[src/rtl/calc_cmd_issuer_if.sv]
// Command link between the issuer (master) and the calculator FSM/datapath pair (slave).
interface calc_cmd_issuer_if;
  logic        Go;
  logic        next;
  logic [2:0]  MS;
  logic [15:0] Din;
  logic [3:0]  CS_in;
  logic [15:0] Dout_in;

  modport master (output Go, next, MS, Din, input CS_in, Dout_in);
  modport slave  (input Go, next, MS, Din, output CS_in, Dout_in);
endinterface

[src/rtl/calc_cmd_issuer.sv]
// Replays a stored program of (MS, Din) commands into the calculator FSM,
// handshaking on its CS encoding and capturing each Dout result.
module calc_cmd_issuer #(
  parameter int         DEPTH   = 8,
  parameter logic [3:0] IDLE_CS = 4'd0,
  parameter logic [3:0] DONE_CS = 4'd7,
  parameter logic [4:0] TIMEOUT = 5'd31
) (
  input  logic                CLK,
  input  logic                RST,
  input  logic                prog_we,
  input  logic [2:0]          prog_addr,
  input  logic [18:0]         prog_data,
  input  logic [3:0]          prog_len,
  input  logic                start,
  calc_cmd_issuer_if.master   cmd,
  output logic                busy,
  output logic                done,
  output logic                err,
  output logic [15:0]         result,
  output logic                result_valid,
  output logic [2:0]          idx
);

  typedef enum logic [2:0] {
    S_IDLE, S_LOAD, S_WAITDONE, S_CAPTURE, S_NEXT, S_WAITIDLE, S_FINISH, S_ERR
  } state_t;

  localparam logic [3:0] MAX_LEN = 4'(DEPTH);

  state_t      state_q, state_d;
  logic [18:0] mem [DEPTH];
  logic [18:0] entry;
  logic [3:0]  len_q;
  logic [4:0]  cnt_q, cnt_inc;
  logic        go_q;
  logic [2:0]  ms_q;
  logic [15:0] din_q;
  logic        next_pulse;
  logic        cs_done, cs_idle, cnt_hit, last_entry;

  assign entry      = mem[idx];
  assign cs_done    = (cmd.CS_in == DONE_CS);
  assign cs_idle    = (cmd.CS_in == IDLE_CS);
  assign cnt_hit    = (cnt_q == TIMEOUT);
  assign cnt_inc    = (cnt_q == 5'h1f) ? cnt_q : cnt_q + 5'd1;
  assign last_entry = ({1'b0, idx} == len_q - 4'd1);

  // NOTE: sequential state uses non-blocking assignments so every register
  // samples pre-edge values regardless of process evaluation order.
  always_ff @(posedge CLK) begin
    if (RST) state_q <= S_IDLE;
    else     state_q <= state_d;
  end

  // NOTE: state_d gets a default before the case so no path leaves it
  // unassigned, which would otherwise infer a latch.
  always_comb begin
    state_d = state_q;
    case (state_q)
      S_IDLE:     if (start) state_d = (prog_len == 4'd0) ? S_FINISH : S_LOAD;
      S_LOAD:     state_d = S_WAITDONE;
      S_WAITDONE: begin
        if (cs_done)      state_d = S_CAPTURE;
        else if (cnt_hit) state_d = S_ERR;
      end
      S_CAPTURE:  state_d = S_NEXT;
      S_NEXT:     state_d = S_WAITIDLE;
      S_WAITIDLE: begin
        if (cs_idle)      state_d = last_entry ? S_FINISH : S_LOAD;
        else if (cnt_hit) state_d = S_ERR;
      end
      S_FINISH:   state_d = S_IDLE;
      S_ERR:      state_d = S_IDLE;
      default:    state_d = S_IDLE;
    endcase
  end

  always_comb begin
    next_pulse = (state_q == S_NEXT);
    done       = (state_q == S_FINISH);
    busy       = (state_q == S_LOAD)    || (state_q == S_WAITDONE) ||
                 (state_q == S_CAPTURE) || (state_q == S_NEXT)     ||
                 (state_q == S_WAITIDLE);
  end

  // NOTE: program memory has no reset so a board reset keeps the loaded demo.
  always_ff @(posedge CLK) begin
    if (prog_we && !busy) mem[prog_addr] <= prog_data;
  end

  // Go is registered alongside MS/Din so the FSM sees all three together.
  always_ff @(posedge CLK) begin
    if (RST) begin
      go_q         <= 1'b0;
      ms_q         <= '0;
      din_q        <= '0;
      idx          <= '0;
      len_q        <= '0;
      cnt_q        <= '0;
      result       <= '0;
      result_valid <= 1'b0;
      err          <= 1'b0;
    end else begin
      go_q         <= (state_q == S_LOAD);
      result_valid <= (state_q == S_CAPTURE);
      case (state_q)
        S_IDLE: if (start) begin
          idx   <= '0;
          len_q <= (prog_len > MAX_LEN) ? MAX_LEN : prog_len;
          err   <= 1'b0;
        end
        S_LOAD: begin
          ms_q  <= entry[18:16];
          din_q <= entry[15:0];
          cnt_q <= '0;
        end
        S_WAITDONE: if (!cs_done) cnt_q <= cnt_inc;
        S_CAPTURE:  result <= cmd.Dout_in;
        S_NEXT:     cnt_q <= '0;
        S_WAITIDLE: begin
          if (cs_idle) begin
            if (!last_entry) idx <= idx + 3'd1;
          end else begin
            cnt_q <= cnt_inc;
          end
        end
        default: ;
      endcase
      if (state_d == S_ERR) err <= 1'b1;
    end
  end

  assign cmd.Go   = go_q;
  assign cmd.next = next_pulse;
  assign cmd.MS   = ms_q;
  assign cmd.Din  = din_q;

endmodule

[src/flat_wrapper.sv]
// flat-port wrapper written by rule: the top's interface ports become plain ports
module calc_cmd_issuer_flat 
#(
  parameter int         DEPTH   = 8,
  parameter logic [3:0] IDLE_CS = 4'd0,
  parameter logic [3:0] DONE_CS = 4'd7,
  parameter logic [4:0] TIMEOUT = 5'd31
)
  (CLK, RST, prog_we, prog_addr, prog_data, prog_len, start, busy, done, err, result, result_valid, idx, cmd_Go, cmd_next, cmd_MS, cmd_Din, cmd_CS_in, cmd_Dout_in);
  calc_cmd_issuer_if cmd_i ();
  input  logic CLK;
  input  logic RST;
  input  logic prog_we;
  input  logic [2:0] prog_addr;
  input  logic [18:0] prog_data;
  input  logic [3:0] prog_len;
  input  logic start;
  output logic busy;
  output logic done;
  output logic err;
  output logic [15:0] result;
  output logic result_valid;
  output logic [2:0] idx;
  output wire logic [$bits(cmd_i.Go)-1:0] cmd_Go;
  output wire logic [$bits(cmd_i.next)-1:0] cmd_next;
  output wire logic [$bits(cmd_i.MS)-1:0] cmd_MS;
  output wire logic [$bits(cmd_i.Din)-1:0] cmd_Din;
  input wire logic [$bits(cmd_i.CS_in)-1:0] cmd_CS_in;
  input wire logic [$bits(cmd_i.Dout_in)-1:0] cmd_Dout_in;
  assign cmd_Go = cmd_i.Go;
  assign cmd_next = cmd_i.next;
  assign cmd_MS = cmd_i.MS;
  assign cmd_Din = cmd_i.Din;
  assign cmd_i.CS_in = cmd_CS_in;
  assign cmd_i.Dout_in = cmd_Dout_in;
  calc_cmd_issuer #(.DEPTH(DEPTH), .IDLE_CS(IDLE_CS), .DONE_CS(DONE_CS), .TIMEOUT(TIMEOUT)) u_core (.CLK(CLK), .RST(RST), .prog_we(prog_we), .prog_addr(prog_addr), .prog_data(prog_data), .prog_len(prog_len), .start(start), .cmd(cmd_i), .busy(busy), .done(done), .err(err), .result(result), .result_valid(result_valid), .idx(idx));
endmodule
[config.mk]
export PLATFORM = asap7
export DESIGN_NAME = calc_cmd_issuer_flat
export DESIGN_NICKNAME = d
export VERILOG_FILES = /design/src/rtl/calc_cmd_issuer_if.sv /design/src/rtl/calc_cmd_issuer.sv /design/src/flat_wrapper.sv
export SDC_FILE = /design/constraint.sdc
export NUM_CORES = 1
export LEC_CHECK = 0
export BUFFER_PORTS_ARGS = -buffer_cell BUFx4_ASAP7_75t_R
export CAP_MARGIN = 20
export CORE_MARGIN = 1
export CORE_UTILIZATION = 55
export CORNER = TC
export CTS_CLUSTER_DIAMETER = 15
export DETAILED_ROUTE_END_ITERATION = 12
export PLACE_DENSITY = 0.83
export SKIP_CTS_REPAIR_TIMING = 1
export SLEW_MARGIN = 15
export SYNTH_ARGS = -nofsm -noshare
export SYNTH_HDL_FRONTEND = slang
export SYNTH_SLANG_ARGS = --single-unit
export TNS_END_PERCENT = 30
[constraint.sdc]
# times in ps, capacitances in fF
create_clock -name CLK -period 310 [get_ports CLK]
set_input_delay 62 -clock CLK [delete_from_list [all_inputs] [get_ports CLK]]
set_output_delay 62 -clock CLK [all_outputs]
set_load 2 [all_outputs]
==> metrics.txt, run 1 <==
combinational cell fraction of total power=between 20% and 30%; # DRC=0; share of post-route cells with drive strength above 1=about a third; Total Power=2.71 mW; H-tree depth=1; Worst Setup End Kind=output pin; ant diodes=0; min Tclk post-route=a little over 300 ps; Setup CP Type=reg -> out; RR Startpoint=u_core.idx[0]; pin slew with the least headroom to its limit=a little over 100 ps; Vias/cell=around 7; global-route wire length before repair=roughly 4100 µm; CP Depth=4; Crit Reg-Reg Endpoint=u_core.cmd.Din[5]; CTS Buffer Depth=3; # fillers=1247; Max Clock Skew=around 7.5 ps; internal power=around 2 mW; Clk Tree Root Cell=BUFx4; Largest delay share family, worst path=buffers and inverters; worst hold path type=in -> reg; CP max stage cell=DFFHQNx1; RSZ-0062 raised after global routing=yes; Setup crit start=u_core.state_q[1]; number of global-route vias before repair=between 8000 and 9000; Final Cycle Share=between 90% and 100%; Core ar.=247 µm²; Yosys reg bits=about 210; Clock Sinks=just over 200; Arr. time, crit path=around 250 ps; area of the mapped netlist=138 µm²; power per cell area=17100 nW/µm²; R2R Setup Slk=just under 8 ps; CP endpoint=done; Total GRT Usage=9.62%; syn avg cell area=0.125 µm²; I/O pin total=94; Largest stage delay, worst path=54 ps; Die Span Y=about 18 µm; clock latency on the worst-skew pair=about 100 ps; CTS tree=done; chip width=17.8 µm; crit path max fanout=9; Slew Limit Fails=0; Avg WL per Cell=between 1.5 and 2 µm; via count=9582; Register-to-Register Path Depth=8; library cells used by synthesis=34; switching share of power=a little over a quarter; final hold viol count=0; Seq/Total Area, Yosys=43.4%; leakage power figure=147 nW; largest net degree at the start of global routing=slightly above 60; num rows=58; Cell Area, Placed=148 µm²; starting density of the core=between 50% and 60%; area of the multi-input gates=between 60 and 70 µm²; Routed WL=2650 µm; Peak Freq=approximately 3.3 GHz; final setup vio count=0; yosys warns=1; clock share of power=about a quarter; initial detailed-routing violation count=about 210; placed wire-length estimate=1640 µm; DR pass1 iterations=4; number of nets with antenna violations after routing=0; status=finished, final reports clean; Layout Utilization=between 60 and 70%; clock slew at reported path FFs=16 ps; leading cell type in the layout, fill and taps excluded=DFFHQNx1; Max IR drop VDD=between 5 and 6 mV; GP Congestion=~0.55; Syn-to-layout area delta=15.5%; Synthesized Nets=approximately 1200; Worst Path Buf+Inv=3; Worst setup SP type=flop; most frequent cells in the layout=DFFHQNx1 (202), AO21x1 (197), NOR2x1 (181); CTS buffer count=24; IO buf count=93; crit path cell chain=BUFx3 -> INVx2 -> AND3x1 -> BUFx4; die area=between 300 and 400 µm²; GR Overflow Total=0; Seq. cell area=about 60 µm²; Final #Nets=1267; Sw Pwr=716 µW; Slew headroom=around two thirds; Critical Path RT=around 250 ps; max-cap viol count=0; Final Instance Area=approximately 160 µm²; Synth Instances=1100; Seq pwr share=49.2%
metrics by stage:
stage	std cells	TNS (ps)	hold WS (ps)	worst slack, ps
6_report	1350	0	5.14	2.58
5_1_grt	1350	-12.6	0.0763	-7.14
4_1_cts	1301	-180	-17.7	-54.4
3_5_place_dp	1258	0	65.3	14.7
3_3_place_gp	1258	0	65.1	17.3
2_1_floorplan	1100	0	56.7	23.2
cell families (layout without fill, tap and decap cells):
| logic type | count (synthesis) | after routing | share of synthesized area (%) |
|---|---|---|---|
| flops | 205 | 205 | 43.4 |
| compound gates | 336 | 336 | 24.0 |
| xor+xnor | 3 | 3 | 0.349 |
| buf+inv | 178 | 312 | 7.82 |
| simple gates | 378 | 378 | 24.4 |
power by group through the flow:
| stage | sequential (mW) | clock (mW) | combinational (mW) |
|---|---|---|---|
| after floorplan | 1.34 | 0 | 0.636 |
| after global placement | 1.36 | 0 | 0.704 |
| after detailed placement | 1.36 | 0 | 0.714 |
| after CTS | 1.33 | 0.650 | 0.718 |
| after global routing | 1.35 | 0.676 | 0.772 |
| final | 1.33 | 0.646 | 0.733 |
per-layer routing:
metal / vias up / routed length [µm] / global-route usage, %
M1: 3877 / - / -
M2: 5086 / 1070 / 24.0
M3: 528 / 1220 / 18.3
M4: 91 / 288 / 2.46
M5: 0 / 74 / 2.37
M6: 0 / 0 / 0
M7: - / 0 / 0
cells in the mapped netlist, drive strengths merged:
library cell	number	area, µm²
NAND2	62	5.42
OAI21	21	2.45
XNOR2	2	0.321
AND4	2	0.204
DFFHQN	205	59.8
AND3	36	3.27
OA211	59	6.88
AOI211	1	0.175
OR4	10	1.02
NOR3	1	0.160
OR3	27	2.36
AOI21	1	0.117
XOR2	1	0.160
OA31	2	0.437
OA21	49	5.00
AO22	1	0.131
AO221	1	0.146
AND5	2	0.233
AO32	2	0.233
AO33	1	0.146
AND2	53	4.69
AO21	197	17.2
AOI22	1	0.146
OR2	2	0.175
BUF	80	6.49
INV	98	4.29
OR5	1	0.117
NOR2	182	15.9
worst min path at each step:
stage,depth (start not counted),to,startpoint,slack [ps]
after floorplan,1,u_core.cnt_q[0],RST,57
after global placement,2,u_core.err,u_core.err,65
after detailed placement,2,u_core.err,u_core.err,65
after CTS,2,u_core.cnt_q[0],RST,-18
after global routing,2,u_core.result[8],cmd_Dout_in[8],0.08
final,2,u_core.result[8],cmd_Dout_in[8],5
cell type report:
| type | count | share of cell area [%] |
|---|---|---|
| multi-input combinational | 717 | 42.4 |
| timing repair buffer | 171 | 11.1 |
| clock buffer | 41 | 3.87 |
| clock inverter | 2 | 0.0917 |
| tap | 116 | 2.13 |
| inverter | 98 | 2.79 |
| sequential | 205 | 37.6 |
flip-flops by register name, indices dropped and copies added, names as in the netlist:
name,cells
u_core.mem,152
u_core.cmd.Din,16
u_core.result,16
u_core.cnt_q,5
u_core.len_q,4
u_core.cmd.MS,3
u_core.idx,3
u_core.state_q,3
u_core.cmd.Go,1
u_core.err,1
u_core.result_valid,1
Power figures use the tool's default switching activity.
==> inputs of run 2 (changes only) <==
--- a/config.mk
+++ b/config.mk
@@ -5,14 +5,15 @@
 export SDC_FILE = /design/constraint.sdc
 export NUM_CORES = 1
 export LEC_CHECK = 0
+export ABC_AREA = 1
 export BUFFER_PORTS_ARGS = -buffer_cell BUFx4_ASAP7_75t_R
 export CAP_MARGIN = 20
 export CORE_MARGIN = 1
-export CORE_UTILIZATION = 55
+export CORE_UTILIZATION = 45
 export CORNER = TC
 export CTS_CLUSTER_DIAMETER = 15
 export DETAILED_ROUTE_END_ITERATION = 12
-export PLACE_DENSITY = 0.83
+export PLACE_DENSITY = 0.72
 export SKIP_CTS_REPAIR_TIMING = 1
 export SLEW_MARGIN = 15
 export SYNTH_ARGS = -nofsm -noshare
==> run 2 against run 1 <==
The run now ends with setup timing unresolved. First-iteration DRC count is 30% lower. Die area is 27% higher. Sequential power is 5% lower. Utilization is 13 points lower. Critical endpoint is now busy. Largest power group unchanged.
==> metrics.txt, run 2 <==
status=finished with violations; violated checks=setup timing; Post-synth ARST share=0%; Slew Limit Fails=0; Synth Instances=between 1000 and 1500; Final #Nets=1286; initial detailed-routing violation count=148; Final Cycle Share=102%; Largest Register=u_core.mem; worst hold path type=in -> reg; pin slew with the least headroom to its limit=roughly 130 ps; crit path max fanout=4; RSZ-0062 raised after global routing=yes; IO buf count=93; Critical Path RT=between 200 and 250 ps; placed cell count=between 1000 and 1500; final setup vio count=2; Cell Area, Placed=~160 µm²; library cells used by synthesis=29; Peak Freq=~3.2 GHz; Yosys reg bits=around 210; area of the mapped netlist=147 µm²; global-route wire length before repair=approximately 4400 µm; I/O pin total=94; placed wire-length estimate=about 1900 µm; Max Clock Skew=between 8 and 9 ps; M4 WL post-DR=237 µm; Clk Tree Root Cell=BUFx4; GP Congestion=0.554; min Tclk post-route=315 ps; CTS Buffer Depth=3; DR pass1 iterations=3; yosys warns=1; chip width=around 20 µm; CTS buffer count=25; Synth area leaders=DFFHQNx1 (41%), OA21x2 (13%), NAND2x1 (10%); Vias/cell=~6.9; Non-Filler Instances=between 1000 and 1500; Die Span Y=between 20 and 25 µm; Slew headroom=between 60% and 70%; Total GRT Usage=under 10%; Core ar.=approximately 320 µm²; Seq/Total Area, Yosys=between 40% and 50%; count leader, synth=DFFHQNx1; WL M2=between 1000 and 1500 µm; number of nets with antenna violations after routing=0; final hold viol count=0; Max IR drop VDD=roughly 3.9 mV; via count=~9600; GR Overflow Total=0; WL M3=between 1000 and 1500 µm; num rows=66; setup ws final=-5.37 ps; clock latency on the worst-skew pair=roughly 100 ps; worst slack at placement=roughly 21 ps; number of global-route vias before repair=~8600; Hold WS=5.27 ps; share of the synthesized area in the top cell type=roughly 41%; Final Instance Area=between 150 and 200 µm²; Syn-to-layout area delta=12.8%; starting density of the core=~46%; share of post-route cells with drive strength above 1=37.4%; ant diodes=0; power per cell area=15700 nW/µm²; Primary FF master, synth=DFFHQNx1; leading cell type in the layout, fill and taps excluded=DFFHQNx1; CTS tree=done; Layout Utilization=between 50% and 60%; Arr. time, crit path=253 ps; Synth area leader=DFFHQNx1; die area=between 400 and 500 µm²; most frequent cells in the layout=DFFHQNx1 (203), OA21x2 (186), NAND2x1 (174); clock slew at reported path FFs=around 15 ps; Avg WL per Cell=2.02 µm; Routed WL=between 2000 and 3000 µm; leakage power figure=153 nW; syn avg cell area=0.132 µm²; Total Power=roughly 2.6 mW; commonest cells in the netlist=DFFHQNx1 (205), OA21x2 (186), NAND2x1 (174), AO21x1 (137), NOR2x1 (106); Setup CP Type=reg -> out; Worst Setup End Kind=output pin; largest net degree at the start of global routing=53; H-tree depth=1; Sum Neg Setup Slack=-7.05 ps; Worst setup SP type=flop; max-cap viol count=0; Synthesized Nets=about 1200; Clock Sinks=205; # DRC=0; flip-flop count of the largest register after layout=~150
## run 2: layer usage
metal,track usage [%],up-vias,part of all wire [%]
M2,19.8,5152,42
M1,-,3882,-
M7,0,-,0
M4,2.50,84,8.5
M3,16.0,433,46
M6,0,0,0
M5,2.23,0,3.4
## run 2: cell families (layout without fill, tap and decap cells)
kind of cell | count (synthesis) | count (layout) | share of synthesized area (%)
AOI/OAI and AO/OA | 410 | 410 | 28.0
xor gates and xnor gates | 2 | 2 | 0.219
buffers and inverters | 143 | 284 | 7.97
DFF | 205 | 205 | 40.7
and+or+nand+nor | 349 | 349 | 23.0
## run 2: area by class of cell
type / instances / area [µm²]
sequential: 205 / 59.8
clock buffer: 40 / 5.47
timing repair buffer: 176 / 17.9
fill: 1591 / 155
clock inverter: 1 / 0.0729
tap: 132 / 3.85
inverter: 67 / 3.08
multi-input combinational: 761 / 75.4
## run 2: worst max-delay path: stages, from the launching register on
cell      delay [ps]
DFFHQNx1          66
NAND2x2           31
NOR2x2            22
NOR2x1            16
BUFx4f            21
## run 2: report_power, final
part           internal (mW)  switching, mW  total [mW]
combinational          0.439          0.308       0.747
clock                  0.320          0.268       0.588
sequential              1.11          0.150        1.26
total                   1.87          0.726        2.59
## run 2: worst paths after layout
check	start	endpoint	slack (ps)	depth (start not counted)
max	u_core.state_q[1]	busy	-5	4
min	prog_data[8]	u_core.mem[4][8]	5	2
max reg2reg	u_core.state_q[1]	u_core.mem[5][14]	15	7
min reg2reg	u_core.mem[5][6]	u_core.mem[5][6]	65	2
==> inputs of run 3 (changes only) <==
--- a/config.mk
+++ b/config.mk
@@ -13,7 +13,6 @@
 export CORNER = TC
 export CTS_CLUSTER_DIAMETER = 15
 export DETAILED_ROUTE_END_ITERATION = 12
-export PLACE_DENSITY = 0.72
 export SKIP_CTS_REPAIR_TIMING = 1
 export SLEW_MARGIN = 15
 export SYNTH_ARGS = -nofsm -noshare
==> run 3 against run 2 <==
The run still ends with setup timing unresolved. Clock power grew 7.1%. Setup slack got worse by 5.7 ps. Global-route usage is 0.19 points higher. Sequential power is essentially flat. First-iteration DRC count fell by 27%. Combinational power barely moved. Critical path type unchanged.
==> metrics.txt, run 3 (synthesized netlist as in run 2, its figures left out) <==
max-cap viol count=0; Total GRT Usage=8.49%; clock slew at reported path FFs=about 16 ps; RSZ-0062 raised after global routing=yes; final hold viol count=0; Cell Area, Placed=approximately 160 µm²; number of nets with antenna violations after routing=0; IO buf count=93; Sum Neg Setup Slack=-21.8 ps; Core ar.=~320 µm²; GR Overflow Total=0; largest net degree at the start of global routing=55; Crit Reg-Reg Endpoint=u_core.mem[0][10]; Clock Sinks=a little over 200; R2R Setup Slk=8 ps; GP Congestion=about 0.53; pin slew with the least headroom to its limit=114 ps; Largest stage delay, worst path=66 ps; leakage power figure=around 150 nW; Non-Filler Instances=approximately 1400; CTS tree=done; Arr. time, crit path=around 260 ps; Avg WL per Cell=just over 2 µm; Vias/cell=6.77; final setup vio count=3; initial detailed-routing violation count=108; number of global-route vias before repair=around 8600; # fillers=1657; status=finished with violations; min Tclk post-route=between 300 and 400 ps; CP max stage cell=DFFHQNx1; Clk Tree Root Cell=BUFx4; die area=402 µm²; CTS buffer count=26; Max Clock Skew=around 7.5 ps; Worst Setup End Kind=output pin; crit path cell chain=BUFx3 -> NOR2x1 -> AND2x2 -> BUFx4; Largest delay share family, worst path=flip-flops; Setup CP Type=reg -> out; Hold Path End=u_core.len_q[3]; Register-to-Register Path Depth=7; Critical Path RT=248 ps; Worst Path Buf+Inv=2; Final Instance Area=~170 µm²; H-tree depth=1; flip-flop count of the largest register after layout=around 150; RR Startpoint=u_core.state_q[1]; Final Cycle Share=104%; Slew Limit Fails=0; Syn-to-layout area delta=13.4%; chip width=20.1 µm; num rows=66; Routed WL=about 2800 µm; Worst setup SP type=flop; most frequent cells in the layout=DFFHQNx1 (204), OA21x2 (186), NAND2x1 (174); violated checks=setup timing; Max IR drop VDD=between 3 and 4 mV; # DRC=0; Slew headroom=between 60 and 70%; via count=between 9000 and 10000; placed cell count=roughly 1300; clock latency on the worst-skew pair=97 ps; leading cell type in the layout, fill and taps excluded=DFFHQNx1; CTS Buffer Depth=3; hold path depth=3; starting density of the core=45.8%; ant diodes=0; share of post-route cells with drive strength above 1=a little under two fifths; setup ws final=-11.1 ps; Die Span Y=roughly 20 µm; global-route wire length before repair=4480 µm; crit path max fanout=3; placed wire-length estimate=1900 µm; hold_sp=prog_len[3]; Hold WS=between 7 and 8 ps; power per cell area=approximately 16000 nW/µm²; Final #Nets=1289; Largest Register=u_core.mem; DR pass1 iterations=3; worst hold path type=in -> reg; I/O pin total=between 90 and 100; Peak Freq=between 3 and 4 GHz
## run 3: cell types whose count changed in the layout (fill, tap and decap cells not counted)
cell / before / now
BUFx6f: 18 / 19
BUFx10: 2 / 3
BUFx8: 22 / 24
DFFHQNx1: 203 / 204
INVx6: 0 / 1
DFFHQNx2: 2 / 1
BUFx4f: 3 / 6
INVx3: 4 / 2
BUFx3: 25 / 23
BUFx2: 49 / 51
## run 3: final cells by class
type | count | area [µm²] | area share, %
Clock buffer | 45 | 6.17 | 3.70
Inverter | 67 | 3.12 | 1.87
Multi-Input combinational cell | 761 | 75.4 | 45.3
Sequential cell | 205 | 59.8 | 35.9
Tap cell | 132 | 3.85 | 2.31
Timing Repair Buffer | 178 | 18.2 | 10.9
## run 3: worst max-delay path by stage
| stage | startpoint | endpoint | slack, ps | cells after the start |
|---|---|---|---|---|
| after global routing | u_core.state_q[2] | done | -24 | 4 |
| after CTS | u_core.idx[0] | idx[0] | -61 | 3 |
| after global placement | u_core.state_q[1] | u_core.cnt_q[1] | 25 | 8 |
| after detailed placement | u_core.state_q[1] | u_core.cnt_q[1] | 20 | 8 |
| final | u_core.state_q[2] | done | -11 | 4 |
| after floorplan | u_core.idx[1] | u_core.cmd.Din[12] | 38 | 7 |
## run 3: per-layer routing
layer,wire (µm),vias up,GRT usage (%)
M1,-,3891,-
M2,1280,5135,21.6
M3,1280,283,16.0
M4,174,83,1.83
M5,85,0,2.00
M6,0,0,0
M7,0,-,0
## run 3: worst reg2reg max path, delay by kind of cell (launching register included)
kind | cells | stage delay, ps
AO/OA/AOI/OAI | 2 | 88
buffers and inverters | 1 | 35
flip-flops | 1 | 67
AND/OR/NAND/NOR | 4 | 95
## run 3: power by group
group,internal (mW),switching [mW]
Sequential,1.11,0.149
Clock,0.357,0.273
Combinational,0.441,0.303
Total,1.90,0.724
## run 3: through the flow
stage / setup slack [ps] / power [mW] / util [%]
3_3_place_gp: 24.7 / 2.01 / 48.7
3_5_place_dp: 19.7 / 2.01 / 48.7
4_1_cts: -61.0 / 2.63 / 50.7
5_1_grt: -23.6 / 2.72 / 52.0
6_report: -11.1 / 2.63 / 52.0
2_1_floorplan: 37.7 / 1.91 / -
